`src/rtl/hero_pkg.sv`:
```
// Shared types and screen geometry for the hero motion controller and its bomb timer.
package hero_pkg;

  typedef enum logic [1:0] {
    B_IDLE,
    B_FUSE,
    B_BLAST
  } bomb_state_t;

  localparam int X_PIXELS    = 635;
  localparam int Y_PIXELS    = 475;
  localparam int CHAR_HALF_X = 13;
  localparam int CHAR_HALF_Y = 28;
  localparam int BOMB_HALF   = 10;

  function automatic logic [10:0] ext11(input logic [9:0] v);
    return {1'b0, v};
  endfunction

endpackage

```
`src/rtl/hero_motion_ctrl_if.sv`:
```
// Key/collision inputs and position/bomb outputs shared between the hero controller and the level renderers.
interface hero_motion_ctrl_if;

  logic       frame_tick;
  logic       key_left;
  logic       key_right;
  logic       key_up;
  logic       key_down;
  logic       f_key;
  logic       coll;
  logic [9:0] char_pos_x;
  logic [9:0] char_pos_y;
  logic [9:0] bomb_pos_x;
  logic [9:0] bomb_pos_y;
  logic [3:0] b_cnt;

  modport master (
    output frame_tick, key_left, key_right, key_up, key_down, f_key, coll,
    input  char_pos_x, char_pos_y, bomb_pos_x, bomb_pos_y, b_cnt
  );

  modport slave (
    input  frame_tick, key_left, key_right, key_up, key_down, f_key, coll,
    output char_pos_x, char_pos_y, bomb_pos_x, bomb_pos_y, b_cnt
  );

endinterface

```
`src/rtl/hero_bomb_timer.sv`:
```
// Bomb FSM: arms on an f_key rising edge, counts fuse frames, then holds the explosion phase.
module hero_bomb_timer #(
  parameter int BOMB_TICKS     = 30,
  parameter int EXPLODE_CNT    = 3,
  parameter int EXPLODE_FRAMES = 20,
  parameter int BOMB_DY        = 18
) (
  input  logic       clk,
  input  logic       rst_n,
  input  logic       frame_tick,
  input  logic       f_key,
  input  logic [9:0] char_pos_x,
  input  logic [9:0] char_pos_y,
  output logic [9:0] bomb_pos_x,
  output logic [9:0] bomb_pos_y,
  output logic [3:0] b_cnt
);
  import hero_pkg::*;

  localparam logic [7:0] FUSE_LAST  = 8'(BOMB_TICKS - 1);
  localparam logic [7:0] BLAST_LAST = 8'(EXPLODE_FRAMES - 1);
  localparam logic [3:0] CNT_BLAST  = 4'(EXPLODE_CNT);
  localparam logic [9:0] DY         = 10'(BOMB_DY);

  bomb_state_t state;
  logic        f_key_q;
  logic [7:0]  frame_cnt;

  // Edges outside B_IDLE fall through untouched, so a held or repeated key never re-arms.
  always_ff @(posedge clk or negedge rst_n) begin
    if (!rst_n) begin
      state      <= B_IDLE;
      f_key_q    <= 1'b0;
      frame_cnt  <= '0;
      b_cnt      <= '0;
      bomb_pos_x <= '0;
      bomb_pos_y <= '0;
    end else begin
      f_key_q <= f_key;
      case (state)
        B_IDLE: begin
          if (f_key && !f_key_q) begin
            bomb_pos_x <= char_pos_x;
            bomb_pos_y <= char_pos_y + DY;
            b_cnt      <= 4'd1;
            frame_cnt  <= '0;
            state      <= B_FUSE;
          end
        end
        B_FUSE: begin
          if (frame_tick) begin
            if (frame_cnt == FUSE_LAST) begin
              frame_cnt <= '0;
              b_cnt     <= b_cnt + 4'd1;
              if (b_cnt + 4'd1 == CNT_BLAST)
                state <= B_BLAST;
            end else begin
              frame_cnt <= frame_cnt + 8'd1;
            end
          end
        end
        B_BLAST: begin
          if (frame_tick) begin
            if (frame_cnt == BLAST_LAST) begin
              frame_cnt <= '0;
              b_cnt     <= '0;
              state     <= B_IDLE;
            end else begin
              frame_cnt <= frame_cnt + 8'd1;
            end
          end
        end
        default: state <= B_IDLE;
      endcase
    end
  end

endmodule

```
`src/rtl/hero_motion_ctrl.sv`:
```
// Hero movement with per-frame collision revert and screen-edge guards; bomb handled by hero_bomb_timer.
// Optional HERO_GRAVITY_EN: hero falls unless key_up lifts it, key_down is ignored.
module hero_motion_ctrl #(
  parameter int START_X        = 320,
  parameter int START_Y        = 200,
  parameter int STEP           = 2,
  parameter int BOMB_TICKS     = 30,
  parameter int EXPLODE_CNT    = 3,
  parameter int EXPLODE_FRAMES = 20,
  parameter int BOMB_DY        = 18
) (
  input  logic               clk,
  input  logic               rst_n,
  hero_motion_ctrl_if.slave  bus
);
  import hero_pkg::*;

  localparam logic [9:0]  START_X_V  = 10'(START_X);
  localparam logic [9:0]  START_Y_V  = 10'(START_Y);
  localparam logic [9:0]  STEP_V     = 10'(STEP);
  localparam logic [10:0] LEFT_MIN   = 11'(STEP + CHAR_HALF_X + 1);
  localparam logic [10:0] RIGHT_ADD  = 11'(STEP + CHAR_HALF_X);
  localparam logic [10:0] RIGHT_MAX  = 11'(X_PIXELS - 1);
  localparam logic [10:0] TOP_MIN    = 11'(STEP + CHAR_HALF_Y + 1);
  localparam logic [10:0] BOTTOM_ADD = 11'(STEP + CHAR_HALF_Y);
  localparam logic [10:0] BOTTOM_MAX = 11'(Y_PIXELS - 1);

  logic [9:0] char_x, char_y;
  logic [9:0] prev_x, prev_y;
  logic [9:0] next_x, next_y;
  logic       coll_seen;
  logic       go_left, go_right, go_up, go_down;
  logic       left_ok, right_ok, up_ok, down_ok;

  assign go_left  = bus.key_left  && !bus.key_right;
  assign go_right = bus.key_right && !bus.key_left;
`ifdef HERO_GRAVITY_EN
  assign go_up    = bus.key_up;
  assign go_down  = !bus.key_up;
`else
  assign go_up    = bus.key_up   && !bus.key_down;
  assign go_down  = bus.key_down && !bus.key_up;
`endif

  // Edge tests are rearranged so no term can go negative in the 11-bit compare.
  assign left_ok  = ext11(char_x) >= LEFT_MIN;
  assign right_ok = ext11(char_x) + RIGHT_ADD <= RIGHT_MAX;
  assign up_ok    = ext11(char_y) >= TOP_MIN;
  assign down_ok  = ext11(char_y) + BOTTOM_ADD <= BOTTOM_MAX;

  always_comb begin
    next_x = char_x;
    next_y = char_y;
    if (go_right && right_ok)
      next_x = char_x + STEP_V;
    else if (go_left && left_ok)
      next_x = char_x - STEP_V;
    if (go_down && down_ok)
      next_y = char_y + STEP_V;
    else if (go_up && up_ok)
      next_y = char_y - STEP_V;
  end

  // A collision seen anywhere in the ending frame, including on the tick itself, undoes the last move.
  always_ff @(posedge clk or negedge rst_n) begin
    if (!rst_n) begin
      char_x    <= START_X_V;
      char_y    <= START_Y_V;
      prev_x    <= START_X_V;
      prev_y    <= START_Y_V;
      coll_seen <= 1'b0;
    end else if (bus.frame_tick) begin
      coll_seen <= 1'b0;
      if (coll_seen || bus.coll) begin
        char_x <= prev_x;
        char_y <= prev_y;
      end else begin
        prev_x <= char_x;
        prev_y <= char_y;
        char_x <= next_x;
        char_y <= next_y;
      end
    end else if (bus.coll) begin
      coll_seen <= 1'b1;
    end
  end

  assign bus.char_pos_x = char_x;
  assign bus.char_pos_y = char_y;

  hero_bomb_timer #(
    .BOMB_TICKS     (BOMB_TICKS),
    .EXPLODE_CNT    (EXPLODE_CNT),
    .EXPLODE_FRAMES (EXPLODE_FRAMES),
    .BOMB_DY        (BOMB_DY)
  ) u_bomb (
    .clk        (clk),
    .rst_n      (rst_n),
    .frame_tick (bus.frame_tick),
    .f_key      (bus.f_key),
    .char_pos_x (char_x),
    .char_pos_y (char_y),
    .bomb_pos_x (bus.bomb_pos_x),
    .bomb_pos_y (bus.bomb_pos_y),
    .b_cnt      (bus.b_cnt)
  );

endmodule

```
`src/flat_wrapper.sv`:
```
// flat-port wrapper written by rule: the top's interface ports become plain ports
module hero_motion_ctrl_flat import hero_pkg::*;
#(
  parameter int START_X        = 320,
  parameter int START_Y        = 200,
  parameter int STEP           = 2,
  parameter int BOMB_TICKS     = 30,
  parameter int EXPLODE_CNT    = 3,
  parameter int EXPLODE_FRAMES = 20,
  parameter int BOMB_DY        = 18
)
  (clk, rst_n, bus_frame_tick, bus_key_left, bus_key_right, bus_key_up, bus_key_down, bus_f_key, bus_coll, bus_char_pos_x, bus_char_pos_y, bus_bomb_pos_x, bus_bomb_pos_y, bus_b_cnt);
  hero_motion_ctrl_if bus_i ();
  input  logic clk;
  input  logic rst_n;
  input wire logic [$bits(bus_i.frame_tick)-1:0] bus_frame_tick;
  input wire logic [$bits(bus_i.key_left)-1:0] bus_key_left;
  input wire logic [$bits(bus_i.key_right)-1:0] bus_key_right;
  input wire logic [$bits(bus_i.key_up)-1:0] bus_key_up;
  input wire logic [$bits(bus_i.key_down)-1:0] bus_key_down;
  input wire logic [$bits(bus_i.f_key)-1:0] bus_f_key;
  input wire logic [$bits(bus_i.coll)-1:0] bus_coll;
  output wire logic [$bits(bus_i.char_pos_x)-1:0] bus_char_pos_x;
  output wire logic [$bits(bus_i.char_pos_y)-1:0] bus_char_pos_y;
  output wire logic [$bits(bus_i.bomb_pos_x)-1:0] bus_bomb_pos_x;
  output wire logic [$bits(bus_i.bomb_pos_y)-1:0] bus_bomb_pos_y;
  output wire logic [$bits(bus_i.b_cnt)-1:0] bus_b_cnt;
  assign bus_i.frame_tick = bus_frame_tick;
  assign bus_i.key_left = bus_key_left;
  assign bus_i.key_right = bus_key_right;
  assign bus_i.key_up = bus_key_up;
  assign bus_i.key_down = bus_key_down;
  assign bus_i.f_key = bus_f_key;
  assign bus_i.coll = bus_coll;
  assign bus_char_pos_x = bus_i.char_pos_x;
  assign bus_char_pos_y = bus_i.char_pos_y;
  assign bus_bomb_pos_x = bus_i.bomb_pos_x;
  assign bus_bomb_pos_y = bus_i.bomb_pos_y;
  assign bus_b_cnt = bus_i.b_cnt;
  hero_motion_ctrl #(.START_X(START_X), .START_Y(START_Y), .STEP(STEP), .BOMB_TICKS(BOMB_TICKS), .EXPLODE_CNT(EXPLODE_CNT), .EXPLODE_FRAMES(EXPLODE_FRAMES), .BOMB_DY(BOMB_DY)) u_core (.clk(clk), .rst_n(rst_n), .bus(bus_i));
endmodule
```
`config.mk`:
```
export PLATFORM = asap7
export DESIGN_NAME = hero_motion_ctrl_flat
export DESIGN_NICKNAME = d
export VERILOG_FILES = /design/src/rtl/hero_pkg.sv /design/src/rtl/hero_motion_ctrl_if.sv /design/src/rtl/hero_bomb_timer.sv /design/src/rtl/hero_motion_ctrl.sv /design/src/flat_wrapper.sv
export SDC_FILE = /design/constraint.sdc
export NUM_CORES = 1
export LEC_CHECK = 0
export BUFFER_PORTS_ARGS = -buffer_cell BUFx2_ASAP7_75t_R
export CORE_MARGIN = 1.2
export CORE_UTILIZATION = 35
export CORNER = WC
export DETAILED_ROUTE_END_ITERATION = 10
export PLACE_DENSITY = 0.62
export RECOVER_POWER = 25
export SYNTH_ARGS = -nofsm -noshare
export SYNTH_HDL_FRONTEND = slang
export SYNTH_SLANG_ARGS = --single-unit
```
`constraint.sdc`:
```
# times in ps, capacitances in fF
create_clock -name clk -period 840 [get_ports clk]
set_clock_uncertainty 20 [all_clocks]
set_input_delay 84 -clock clk [delete_from_list [all_inputs] [get_ports clk]]
set_output_delay 84 -clock clk [all_outputs]
set_load 2 [all_outputs]
```
# == Yosys cells after proc, flatten, opt, wreduce, memory -nomap -nowiden ==
# Index checks and enable logic that the tools add are counted.
# classes
addsub,9
n_mux,27
n_eq_ne,11
n_bitwise,1
magnitude_cmp,4
n_reduce_logical,27
# ops
operator,n
two-way mux 10 bit,6
two-way mux 8 bit,5
one-hot mux 8 bit (3 select lines),1
adder 10 x 2 -> 10 bit (second input constant),2
>= comparator 10 x 5 -> 1 bit (second input constant),2
two-way mux 4 bit,5
subtractor 10 x 2 -> 10 bit (second input constant),2
equality test 8 x 5 -> 1 bit (second input constant),2
two-way mux 2 bit,6
!= test 2 bit (second input constant),6
one-hot mux 4 bit (3 select lines),1
AND reduction 6 bit,2
adder 10 x 4 -> 11 bit (second input constant),1
adder 10 x 5 -> 11 bit (second input constant),1
less-or-equal comparator 11 x 10 -> 1 bit (second input constant),1
less-or-equal comparator 11 x 9 -> 1 bit (second input constant),1
adder 10 x 5 -> 10 bit (second input constant),1
logical AND 1 bit,9
nonzero test 3 bit,3
adder 8 x 1 -> 8 bit (second input constant),1
AND reduction 2 bit,4
one-hot mux 2 bit (3 select lines),1
logical NOT 1 bit,5
adder 4 x 1 -> 4 bit (second input constant),1
9 further kinds,10
# totals
inputBits,9
reg_bits,76

# == Logic depth before layout (Yosys ltp) ==
# Gate-level depths: netlist of the first run.
# logic_depth
depth_word,6
ltp_mapped,14

# == Modules after synthesis ==
# From an unflattened synthesis of the first run, not the netlist that was laid out.
# unflattened
cells_unflattened,520
hier_area_um2,70.451
# by_module_without_submodules
module,seq_area_each_um2,n_inst,area_per_inst_um2,cells_per_inst
hero_motion_ctrl,15.542,1,42.763,321
hero_bomb_timer,13.268,1,27.687,199

# == Worst setup path after synthesis of the first run ==
# OpenSTA, ideal clock, no wires.
# synth_path
kind,reg2reg
startpoint,"register u_core.char_y[5], in the netlist u_core.bus.char_pos_y[5]"
endpoint,"register u_core.char_y[9], in the netlist u_core.bus.char_pos_y[9]"
arrival_ps,682.8
path_slack_ps,104.0
setup_time_ps,33.3
path_stages_with_launch,15
required_time_ps,786.7
path_cell_list,DFFASRHQNx1 > BUFx6f > OR4x2 > OA211x2 > BUFx6f > AND2x2 > INVx1 > FAx1 > OR3x1 > OR5x1 > OAI21x1 > AO22x1 > AO21x1 > AO32x1 > BUFx2
# synth_between
elab_chain_cells,5
elab_cells_between_ends,12
# synth_lines
element,line,text
start: declaration,hero_motion_ctrl.sv:28,"logic [9:0] char_x, char_y;"
start signal: assignment,hero_motion_ctrl.sv:76,char_y <= prev_y;
start signal: assignment,hero_motion_ctrl.sv:81,char_y <= next_y;
adder 10 x 5 -> 11 bit,hero_motion_ctrl.sv:49,assign down_ok = ext11(char_y) + BOTTOM_ADD <= BOTTOM_MAX;
less-or-equal comparator 11 x 9 -> 1 bit,hero_motion_ctrl.sv:49,
logical AND 1 bit,hero_motion_ctrl.sv:58,if (go_down && down_ok)
nonzero test 3 bit (no source line) or two-way mux 10 bit (tied branches),--,
AND reduction 2 bit (no source line) or two-way mux 10 bit (tied branches),--,
# Several ways; a longest one is shown, not always the timed one. The select of a mux whose other input is x is not followed.
# A chain may end at the register's enable or synchronous reset.

# == Worst setup path after layout of the first run ==
# layout_path
startpoint,"register u_core.char_y[3], in the netlist u_core.bus.char_pos_y[3]"
endpoint,"register u_core.char_y[8], in the netlist u_core.bus.char_pos_y[8]"
# Same word-level chain as after synthesis.

==> flow_summary_export.csv, run 1 <==
group,metric,value,unit
detailed_routing,firstDrtPassIters,4,
synth,yosysMostFrequentCell,"DFFASRHQNx1",
sta,grt_setup_unrepaired,"false",
detailed_routing,totalWireLength,1580,um
synth,ys_seq_elements,76,
cts,cts_buffers,9,
pwr,leakagePower,804,nW
synth,synth.distinct_cells,42,
detailed_routing,drtIter0Drc,152,
global_route,grt_usage,0.0688,
die,core_area,202,um^2
cts,hold_buffers,3,
worst_setup_path,reg2reg_depth,11,
sta,fmax,1360,MHz
worst_hold_path,hp-class,"in2reg",
final_layout,drive_gt1_frac,0.318,
worst_setup_path,path_class,"reg2reg",
cts,cts_resized,0,
synth,synth_commonest_cells,"DFFASRHQNx1 (76), NAND2x1 (55), INVx1 (54)",
worst_setup_path,endpoint_kind,"flop",
synth,syn-instance-count,526,
pwr,power.density,4050,nW/um^2
cts,clock-sinks,76,
final_layout,n_fill_cell,986,
cts,clock_path_buffers,2,
cts,clockRootBuffer,"BUFx4",
die,die_width,16.8,um
sta,setup_tns,0,ps
worst_setup_path,worstPathRequired,882,ps
placed_design,gp_congestion,0.563,
cts,cts_tree,"built",
detailed_routing,viasPerCell,7.03,
worst_setup_path,worstPathArrival,775,ps
sta,finalHoldViolations,0,
synth,synth_area_per_cell,0.139,um^2
synth,synth-xor-area-share,0.0264,
cts,clkLatencyLatePin,95,ps
worst_setup_path,reg2reg_to,"u_core.bus.char_pos_y[8]",
global_route,grt_pass1_vias,4929,
die,fp.dieArea,284,um^2
final_layout,finalNetCount,658,
synth,synth_flop_cell,"DFFASRHQNx1",
final_layout,diodes,0,
cts,ctsHtreeMaxLevel,3,
sta,fin_crit,733,ps
placed_design,place_hpwl,1150,um
final_layout,areaGrowthSynthToFinish,13.4,%
synth,ys_warn_count,1,
global_route,grt_start_max_net_pins,41,
worst_setup_path,cp-start-kind,"flop",
detailed_routing,ant_nets,0,
sta,max-slew-margin-rel,0.0668,
worst_setup_path,crit_fanout,8,
sta,setup_viol,0,
placed_design,portBuffers,52,
job,drv_cap,0,
sta,worst_slew_pin_slew,299,ps
synth,synth_compound_area_frac,0.254,
worst_setup_path,regToRegStartpoint,"u_core.bus.char_pos_y[3]",
pwr,total_power,0.000335,W
sta,fin_crit_sh,0.873,
synth,yosys.area.top_type,"DFFASRHQNx1",
synth,yosysSeqAreaShare,0.395,
die,boundaryPins,53,
synth,yosys.area_share.simple,0.237,
die,start_util,0.362,
synth,synth.top_cell.area_share,0.395,
detailed_routing,wl_per_cell,2.09,um
cts,post-cts-setup-buffers,0,
die,rows,52,
synth,synthArstFlopShare,1.00,
die,die_h,16.8,um
outcome,status,"complete, no violations",
detailed_routing,route.detailed.drc,0,
detailed_routing,via_count,5308,
synth,synth_comb_area_leader,"compound AO/OA/AOI/OAI gates",
worst_setup_path,reg2reg_setup_slack,107,ps
worst_hold_path,worstHoldPathCells,3,
cts,clk_pin_slew,37,ps
pwr,ir_worst_vdd,1.17,mV
worst_setup_path,startpoint,"u_core.bus.char_pos_y[3]",
sta,slew_viol_final,0,
worst_setup_path,worstSetupEndpoint,"u_core.bus.char_pos_y[8]",
synth,ys_top_cells_by_area,"DFFASRHQNx1 (39%), OA21x2 (7.1%), NAND2x1 (6.6%)",
global_route,grt-ovfl-total,0,
global_route,grt_pass1_wl,2540,um
synth,synth_adder_area_share,0.00839,
synth,synth_area,73.0,um^2
per-stage QoR:
step	cell area [um^2]	hold WS (ps)	std cells	setup slack, ps	utilization
4_1_cts	82.8	13.0	755	109	0.410
3_5_place_dp	80.8	73.8	736	115	0.401
6_report	82.7	26.7	755	107	0.410
2_1_floorplan	76.3	21.2	601	104	-
3_3_place_gp	80.8	68.9	736	124	0.401
5_1_grt	82.7	20.7	755	83.7	0.410
power breakdown:
part	switching (W)	leakage (nW)	total, W	internal, W
Combinational	0.0000830	588	0.000158	0.0000747
Sequential	0.0000221	187	0.000121	0.0000983
Clock	0.0000311	29.3	0.0000561	0.0000250
Total	0.000136	804	0.000335	0.000198
final cells by class:
cell class | instances | area, um^2 | area share
clock buffer | 11 | 1.33 | 0.0160
inverter | 56 | 2.48 | 0.0300
tie | 76 | 3.32 | 0.0402
clock inverter | 5 | 0.394 | 0.00476
sequential | 76 | 28.8 | 0.348
tap | 104 | 3.03 | 0.0367
timing repair buffer | 69 | 5.03 | 0.0608
multi-input combinational | 358 | 38.3 | 0.463
how the worst min path moves through the flow:
| stage | from | to | slack [ps] |
|---|---|---|---|
| finish | bus_f_key | u_core.u_bomb.f_key_q | 27 |
| global route | bus_f_key | u_core.u_bomb.f_key_q | 21 |
| CTS | rst_n | u_core.u_bomb.bomb_pos_x[2] | 13 |
| detailed placement | u_core.u_bomb.frame_cnt[6] | u_core.u_bomb.frame_cnt[6] | 74 |
| global placement | u_core.u_bomb.frame_cnt[6] | u_core.u_bomb.frame_cnt[6] | 69 |
| floorplan | rst_n | u_core.bus.char_pos_x[6] | 21 |
critical path, cell delays in order, from the launching register on:
cell and delay [ps]:
DFFASRHQNx1 120, OR4x2 89, OA211x2 73, AND2x2 48, INVx1 35, FAx1 47, INVx1 33, FAx1 44
AO32x1 83, OR3x1 56, AO31x2 31, AOI22x1 20
flip-flops by register name, summed over array words and instances (netlist names), 2 cells and up:
name,cells
u_core.u_bomb.state,2
u_core.u_bomb.frame_cnt,8
u_core.bus.char_pos_x,10
u_core.bus.char_pos_y,10
u_core.u_bomb.bomb_pos_y,10
u_core.u_bomb.bomb_pos_x,10
u_core.prev_y,10
u_core.prev_x,10
u_core.u_bomb.b_cnt,4
per-layer routing:
| metal | vias up | global-route usage | wire length (um) |
|---|---|---|---|
| M6 | 0 | 0 | 0 |
| M5 | 0 | 0.0142 | 32 |
| M4 | 40 | 0.0228 | 130 |
| M1 | 1984 | - | - |
| M3 | 302 | 0.138 | 790 |
| M7 | - | 0 | 0 |
| M2 | 2982 | 0.160 | 624 |
cells by family after synthesis:
family | after synthesis
AO/OA/AOI/OAI | 158
XOR/XNOR | 12
adder cells (fa/ha/maj) | 3
buffers and inverters | 91
flip-flops | 76
other | 1
AND/OR/NAND/NOR | 185
cells in the final DEF, fill, tap and decap left out, types with 12 or more instances in the layout:
cell / Yosys / final
NAND2x1: 55 / 55
AND2x2: 26 / 26
NOR2x1: 12 / 12
INVx1: 54 / 54
AO21x1: 34 / 34
DFFASRHQNx1: 76 / 76
OA21x2: 51 / 51
OA211x2: 12 / 12
OAI21x1: 13 / 13
BUFx2: 21 / 69
TIEHIx1: 1 / 76
OR3x1: 29 / 29
AND3x1: 24 / 24
Power figures use the tool's default switching activity.
==> inputs of run 2 (changes only) <==
--- a/config.mk
+++ b/config.mk
@@ -14,4 +14,6 @@
 export RECOVER_POWER = 25
 export SYNTH_ARGS = -nofsm -noshare
 export SYNTH_HDL_FRONTEND = slang
+export SYNTH_HIERARCHICAL = 1
+export SYNTH_MINIMUM_KEEP_SIZE = 0
 export SYNTH_SLANG_ARGS = --single-unit
==> run 2 against run 1 <==
  * The run now ends with max-slew violations unresolved
  * Via count down 1.2%
  * First-iteration DRC count fell by 24%
  * Fmax up 0.18%
  * Power rose by 10%
  * Register-to-register slack barely moved
  * Critical path depth is 1 higher
  * Global-route usage fell by 0.27 points
  * Die area shrank 3.0%
  * Wire length is 4.2% lower
  * Sequential power grew 21%
  * Synthesized cell count down 1.1%
  * Largest power group unchanged
==> flow_summary_export.csv, run 2 <==
group,metric,value,unit
synth,synth_area,70.5,um^2
global_route,grt_start_max_net_pins,44,
detailed_routing,firstDrtPassIters,3,
synth,yosys.area.top_type,"DFFASRHQNx1",
cts,clock-sinks,76,
global_route,grt_pass1_vias,4644,
synth,synth_flop_cell,"DFFASRHQNx1",
sta,max-slew-margin-rel,-0.0325,
die,boundaryPins,53,
synth,synth_commonest_cells,"DFFASRHQNx1 (76), INVx1 (68), AND3x1 (47)",
worst_hold_path,hp-class,"in2reg",
cts,cts_tree,"built",
detailed_routing,totalWireLength,1510,um
outcome,status,"finished with violations",
detailed_routing,wl_per_cell,2.04,um
placed_design,dp_slack,124,ps
pwr,leakagePower,779,nW
detailed_routing,route.detailed.drc,0,
synth,yosysSeqAreaShare,0.409,
synth,synth.top_cell.area_share,0.409,
detailed_routing,via_count,5243,
worst_setup_path,crit_fanout,10,
synth,syn-instance-count,520,
die,rows,51,
sta,fin_crit_sh,0.871,
final_layout,finalNetCount,647,
outcome,violations,"max-slew violations",
global_route,grt_usage,0.0661,
die,die_width,16.6,um
pwr,ir_worst_vdd,0.975,mV
die,start_util,0.363,
placed_design,place_hpwl,1080,um
synth,synth.distinct_cells,39,
detailed_routing,drtIter0Drc,115,
final_layout,final-seq-area,28.8,um^2
final_layout,n_fill_cell,1003,
final_layout,multi_input_area,36.0,um^2
placed_design,dp.cells,723,
cts,post-cts-setup-buffers,0,
pwr,total_power,0.000370,W
final_layout,diodes,0,
sta,grt_setup_unrepaired,"false",
global_route,grt-ovfl-total,0,
pwr,power.density,4600,nW/um^2
worst_setup_path,worstPathArrival,778,ps
final_layout,final_cells,741,
cts,clkLatencyLatePin,94,ps
die,die_h,16.6,um
worst_setup_path,worstPathRequired,886,ps
detailed_routing,viasPerCell,7.08,
placed_design,gp_congestion,0.555,
job,drv_cap,0,
final_layout,layout_common_cells,"DFFASRHQNx1 (76), TIEHIx1 (76), INVx1 (68)",
cts,clk_pin_slew,38,ps
synth,synth_area_per_cell,0.135,um^2
synth,ys_top_cells_by_area,"DFFASRHQNx1 (41%), AND3x1 (5.8%), OA21x2 (5.8%)",
worst_setup_path,path_class,"reg2reg",
synth,synthArstFlopShare,1.00,
detailed_routing,ant_nets,0,
sta,fmax,1370,MHz
cts,clock_path_buffers,2,
sta,setup_viol,0,
die,core_area,194,um^2
sta,fin_crit,732,ps
worst_setup_path,cp-start-kind,"flop",
synth,ys_warn_count,34,
final_layout,areaGrowthSynthToFinish,14.2,%
worst_setup_path,endpoint_kind,"flop",
cts,ctsHtreeMaxLevel,3,
sta,worst_slew_pin_slew,330,ps
synth,ys_seq_elements,76,
global_route,grt_pass1_wl,2390,um
synth,yosysMostFrequentCell,"DFFASRHQNx1",
sta,finalHoldViolations,0,
final_layout,postLayoutCoreUtil,0.414,
sta,setup_tns,0,ps
placed_design,portBuffers,52,
final_layout,drive_gt1_frac,0.277,
sta,setup_ws,108,ps
cts,cts_resized,0,
die,fp.dieArea,275,um^2
cts,cts_buffers,9,
cts,clockRootBuffer,"BUFx4",
sta,slew_viol_final,44,
-- run 2: cell count changes in the layout (fill, tap and decap cells not counted), moves of 4 or more --
| cell | before | now |
|---|---|---|
| INVx1 | 54 | 68 |
| NAND2x1 | 55 | 44 |
| BUFx2 | 69 | 59 |
| OR3x1 | 29 | 13 |
| XNOR2x2 | 11 | 7 |
| AO21x1 | 34 | 46 |
| AND3x1 | 24 | 47 |
| OA31x2 | 5 | 0 |
| OAI22x1 | 2 | 6 |
| OR2x2 | 5 | 9 |
| NOR2x1 | 12 | 6 |
| OA21x2 | 51 | 40 |
-- run 2: area by class of cell --
class,instances,share of cell area
repair buffers,60,0.0549
tie cells,76,0.0413
multi-input cells,343,0.447
flip-flops and latches,76,0.358
clock buffers,13,0.0212
inverters,69,0.0381
clock inverters,2,0.00199
well taps,102,0.0370
-- run 2: layer usage --
metal / global-route usage / share of wire / wire length, um / up-vias
M7: 0 / 0 / 0 / -
M6: 0 / 0 / 0 / 0
M5: 0.0231 / 0.032 / 48 / 0
M4: 0.0156 / 0.073 / 111 / 48
M3: 0.127 / 0.49 / 733 / 282
M2: 0.158 / 0.41 / 618 / 2970
M1: - / - / - / 1943
-- run 2: worst paths after layout --
| check | start | endpoint | slack, ps | depth (start not counted) |
|---|---|---|---|---|
| min | bus_f_key | u_core/u_bomb/f_key_q | 22 | 3 |
| min in group asynchronous | rst_n | u_core/bus.char_pos_y[8] | 53 | 2 |
| max | u_core/bus.char_pos_x[9] | u_core/bus.char_pos_x[6] | 108 | 12 |
| max in group asynchronous | rst_n | u_core/prev_y[6] | 431 | 3 |
| min reg2reg | u_core/u_bomb/bomb_pos_y[5] | u_core/u_bomb/bomb_pos_y[5] | 62 | 1 |
| max reg2reg | u_core/bus.char_pos_x[9] | u_core/bus.char_pos_x[6] | 108 | 12 |
-- run 2: kinds of logic (layout without fill, tap and decap cells) --
logic type | after synthesis | after routing | synth area share
compound gates | 153 | 153 | 0.244
xor+xnor | 10 | 10 | 0.0228
fa+ha+maj | 3 | 3 | 0.00869
buf+inv | 99 | 144 | 0.0793
flops | 76 | 76 | 0.409
other cells | 2 | 76 | 0.00124
simple gates | 177 | 177 | 0.235
-- run 2: report_power, final --
group | leakage (nW) | internal (W) | switching, W | total (W)
clock network | 33.4 | 0.0000307 | 0.0000298 | 0.0000605
registers | 200 | 0.000120 | 0.0000274 | 0.000147
logic | 546 | 0.0000781 | 0.0000833 | 0.000162
-- run 2: stage by stage --
| step | hold slack, ps | instance area, um^2 |
|---|---|---|
| 2_1_floorplan | 21.2 | 73.7 |
| 3_3_place_gp | 62.3 | 78.4 |
| 3_5_place_dp | 63.1 | 78.4 |
| 4_1_cts | 18.2 | 80.5 |
| 5_1_grt | 14.4 | 80.4 |
| 6_report | 22.1 | 80.4 |
-- run 2: worst max-delay path, stage by stage, from the launching register on --
cell and delay (ps):
DFFASRHQNx1 138, AO21x1 44, AND3x1 59, AND2x4 47, INVx4 24, FAx1 73, INVx1 47, FAx1 82
NOR2x1 34, AND4x1 34, AO21x1 38, OAI21x1 18, AO22x1 41
-- run 2: what timing repair did --
| action | CTS | global route |
|---|---|---|
| endpoints found under the hold margin | 2 | 0 |
| setup endpoints to repair | 0 | 0 |
| hold buffers | 3 | 0 |
==> inputs of run 3 (changes only) <==
--- a/config.mk
+++ b/config.mk
@@ -9,6 +9,7 @@
 export CORE_MARGIN = 1.2
 export CORE_UTILIZATION = 35
 export CORNER = WC
+export CTS_BUF_LIST = BUFx4_ASAP7_75t_R BUFx8_ASAP7_75t_R
 export DETAILED_ROUTE_END_ITERATION = 10
 export PLACE_DENSITY = 0.62
 export RECOVER_POWER = 25
==> run 3 against run 2 <==
  * Register-to-register slack about the same
  * Power shrank 2.9%
  * Final area decreased by 0.54%
  * The run still ends with max-slew violations unresolved
  * Via count up 0.50%
  * Utilization decreased by 0.23 points
  * Highest routed layer unchanged
  * Critical endpoint unchanged
  * Worst hold slack improved by 0.47 ps
  * Flip-flop and latch count unchanged
==> flow_summary_export.csv, run 3 (same netlist as run 2, synthesis figures left out) <==
group,metric,value,unit
pwr,leakagePower,769,nW
cts,clockRootBuffer,"BUFx4",
sta,max-slew-margin-rel,-0.0300,
pwr,ir_worst_vdd,0.967,mV
global_route,grt_pass1_wl,2390,um
worst_setup_path,worstPathArrival,778,ps
pwr,power.density,4490,nW/um^2
cts,clock-sinks,76,
die,core_area,194,um^2
placed_design,place_hpwl,1080,um
detailed_routing,route.detailed.drc,0,
global_route,grt_usage,0.0661,
cts,cts_buffers,9,
die,die_width,16.6,um
final_layout,areaGrowthSynthToFinish,13.5,%
sta,fmax,1370,MHz
die,die_h,16.6,um
cts,ctsHtreeMaxLevel,3,
outcome,status,"finished with violations",
cts,clock_path_buffers,2,
global_route,grt_start_max_net_pins,44,
sta,worst_slew_pin_slew,330,ps
final_layout,finalNetCount,647,
die,start_util,0.363,
cts,cts_resized,0,
detailed_routing,ant_nets,0,
placed_design,dp.cells,723,
cts,clk_pin_slew,38,ps
worst_setup_path,slowest_stage,"DFFASRHQNx1",
detailed_routing,viasPerCell,7.11,
outcome,violations,"max-slew violations",
die,boundaryPins,53,
placed_design,placed_area,78.4,um^2
placed_design,portBuffers,52,
sta,finalHoldViolations,0,
die,rows,51,
sta,fin_crit,732,ps
detailed_routing,firstDrtPassIters,3,
final_layout,fin_area,80.0,um^2
sta,grt_setup_unrepaired,"false",
pwr,total_power,0.000359,W
global_route,grt-ovfl-total,0,
job,drv_cap,0,
final_layout,layout_common_cells,"DFFASRHQNx1 (76), TIEHIx1 (76), INVx1 (68)",
detailed_routing,via_count,5269,
worst_setup_path,path_cells,"AO21x1 -> AND3x1 -> AND2x4 -> INVx4 -> FAx1 -> INVx1 -> FAx1 -> NOR2x1 -> AND4x1 -> AO21x1 -> OAI21x1 -> AO22x1",
sta,setup_tns,0,ps
worst_setup_path,critical_path.max_stage_delay,138,ps
worst_setup_path,path_class,"reg2reg",
sta,slew_viol_final,44,
detailed_routing,drtIter0Drc,118,
worst_setup_path,crit_buf_inv,2,
global_route,grt_pass1_vias,4649,
worst_setup_path,path_delay_family,"simple AND/OR/NAND/NOR gates",
final_layout,n_fill_cell,1004,
worst_hold_path,hp-class,"in2reg",
detailed_routing,totalWireLength,1520,um
worst_setup_path,endpoint_kind,"flop",
detailed_routing,wl_per_cell,2.04,um
final_layout,drive_gt1_frac,0.277,
worst_setup_path,cp-start-kind,"flop",
final_layout,final_cells,741,
final_layout,diodes,0,
sta,fin_crit_sh,0.872,
die,fp.dieArea,275,um^2
cts,cts_tree,"built",
worst_setup_path,crit_fanout,10,
placed_design,gp_congestion,0.555,
sta,setup_viol,0,
worst_setup_path,worstPathRequired,885,ps
cts,clkLatencyLatePin,93,ps
==> run 3: tightest hold or removal path, stage by stage <==
cell   delay (ps)
BUFx2          23
BUFx2          29
BUFx2          28
==> run 3: path summary, 6_finish.rpt <==
path                                              from                           to  slack, ps  cells past startpoint
max in group asynchronous                        rst_n             u_core/prev_y[6]        431                      3
min reg2reg                u_core/u_bomb/bomb_pos_y[5]  u_core/u_bomb/bomb_pos_y[5]         62                      1
max reg2reg                   u_core/bus.char_pos_x[9]     u_core/bus.char_pos_x[6]        108                     12
min in group asynchronous                        rst_n     u_core/bus.char_pos_y[8]         53                      2
min                                          bus_f_key        u_core/u_bomb/f_key_q         23                      3
max                           u_core/bus.char_pos_x[9]     u_core/bus.char_pos_x[6]        108                     12
==> run 3: timing repair <==
item	4_1_cts	5_1_grt
hold buffers	3	0
setup buffers	0	0
hold endpoints to repair	2	0
==> run 3: layer usage <==
metal  GRT usage  vias to the layer above  wire [um]
M7             0                        -          0
M6             0                        0          0
M5        0.0230                        0         47
M4        0.0156                       48        121
M3         0.126                      307        735
M2         0.158                     2971        610
M1             -                     1943          -
==> run 3: area by class of cell <==
cell class | count | area, um^2 | share of cell area
Multi-Input combinational cell | 343 | 36.0 | 0.450
Inverter | 69 | 3.06 | 0.0383
Tap cell | 102 | 2.97 | 0.0372
Sequential cell | 76 | 28.8 | 0.360
Tie cell | 76 | 3.32 | 0.0416
Timing Repair Buffer | 60 | 4.42 | 0.0552
Clock buffer | 10 | 1.09 | 0.0137
Clock inverter | 5 | 0.335 | 0.00419
==> run 3: power breakdown <==
part           internal [W]  switching (W)
clock network     0.0000198      0.0000298
registers          0.000120      0.0000274
logic             0.0000781      0.0000835
==> run 3: metrics by stage <==
stage | worst slack (ps) | hold slack, ps | utilization
after floorplan | 185 | 21.2 | -
after global placement | 140 | 62.3 | 0.404
after detailed placement | 124 | 63.1 | 0.404
after CTS | 118 | 18.4 | 0.412
after global routing | 82.7 | 14.7 | 0.412
final | 108 | 22.6 | 0.412
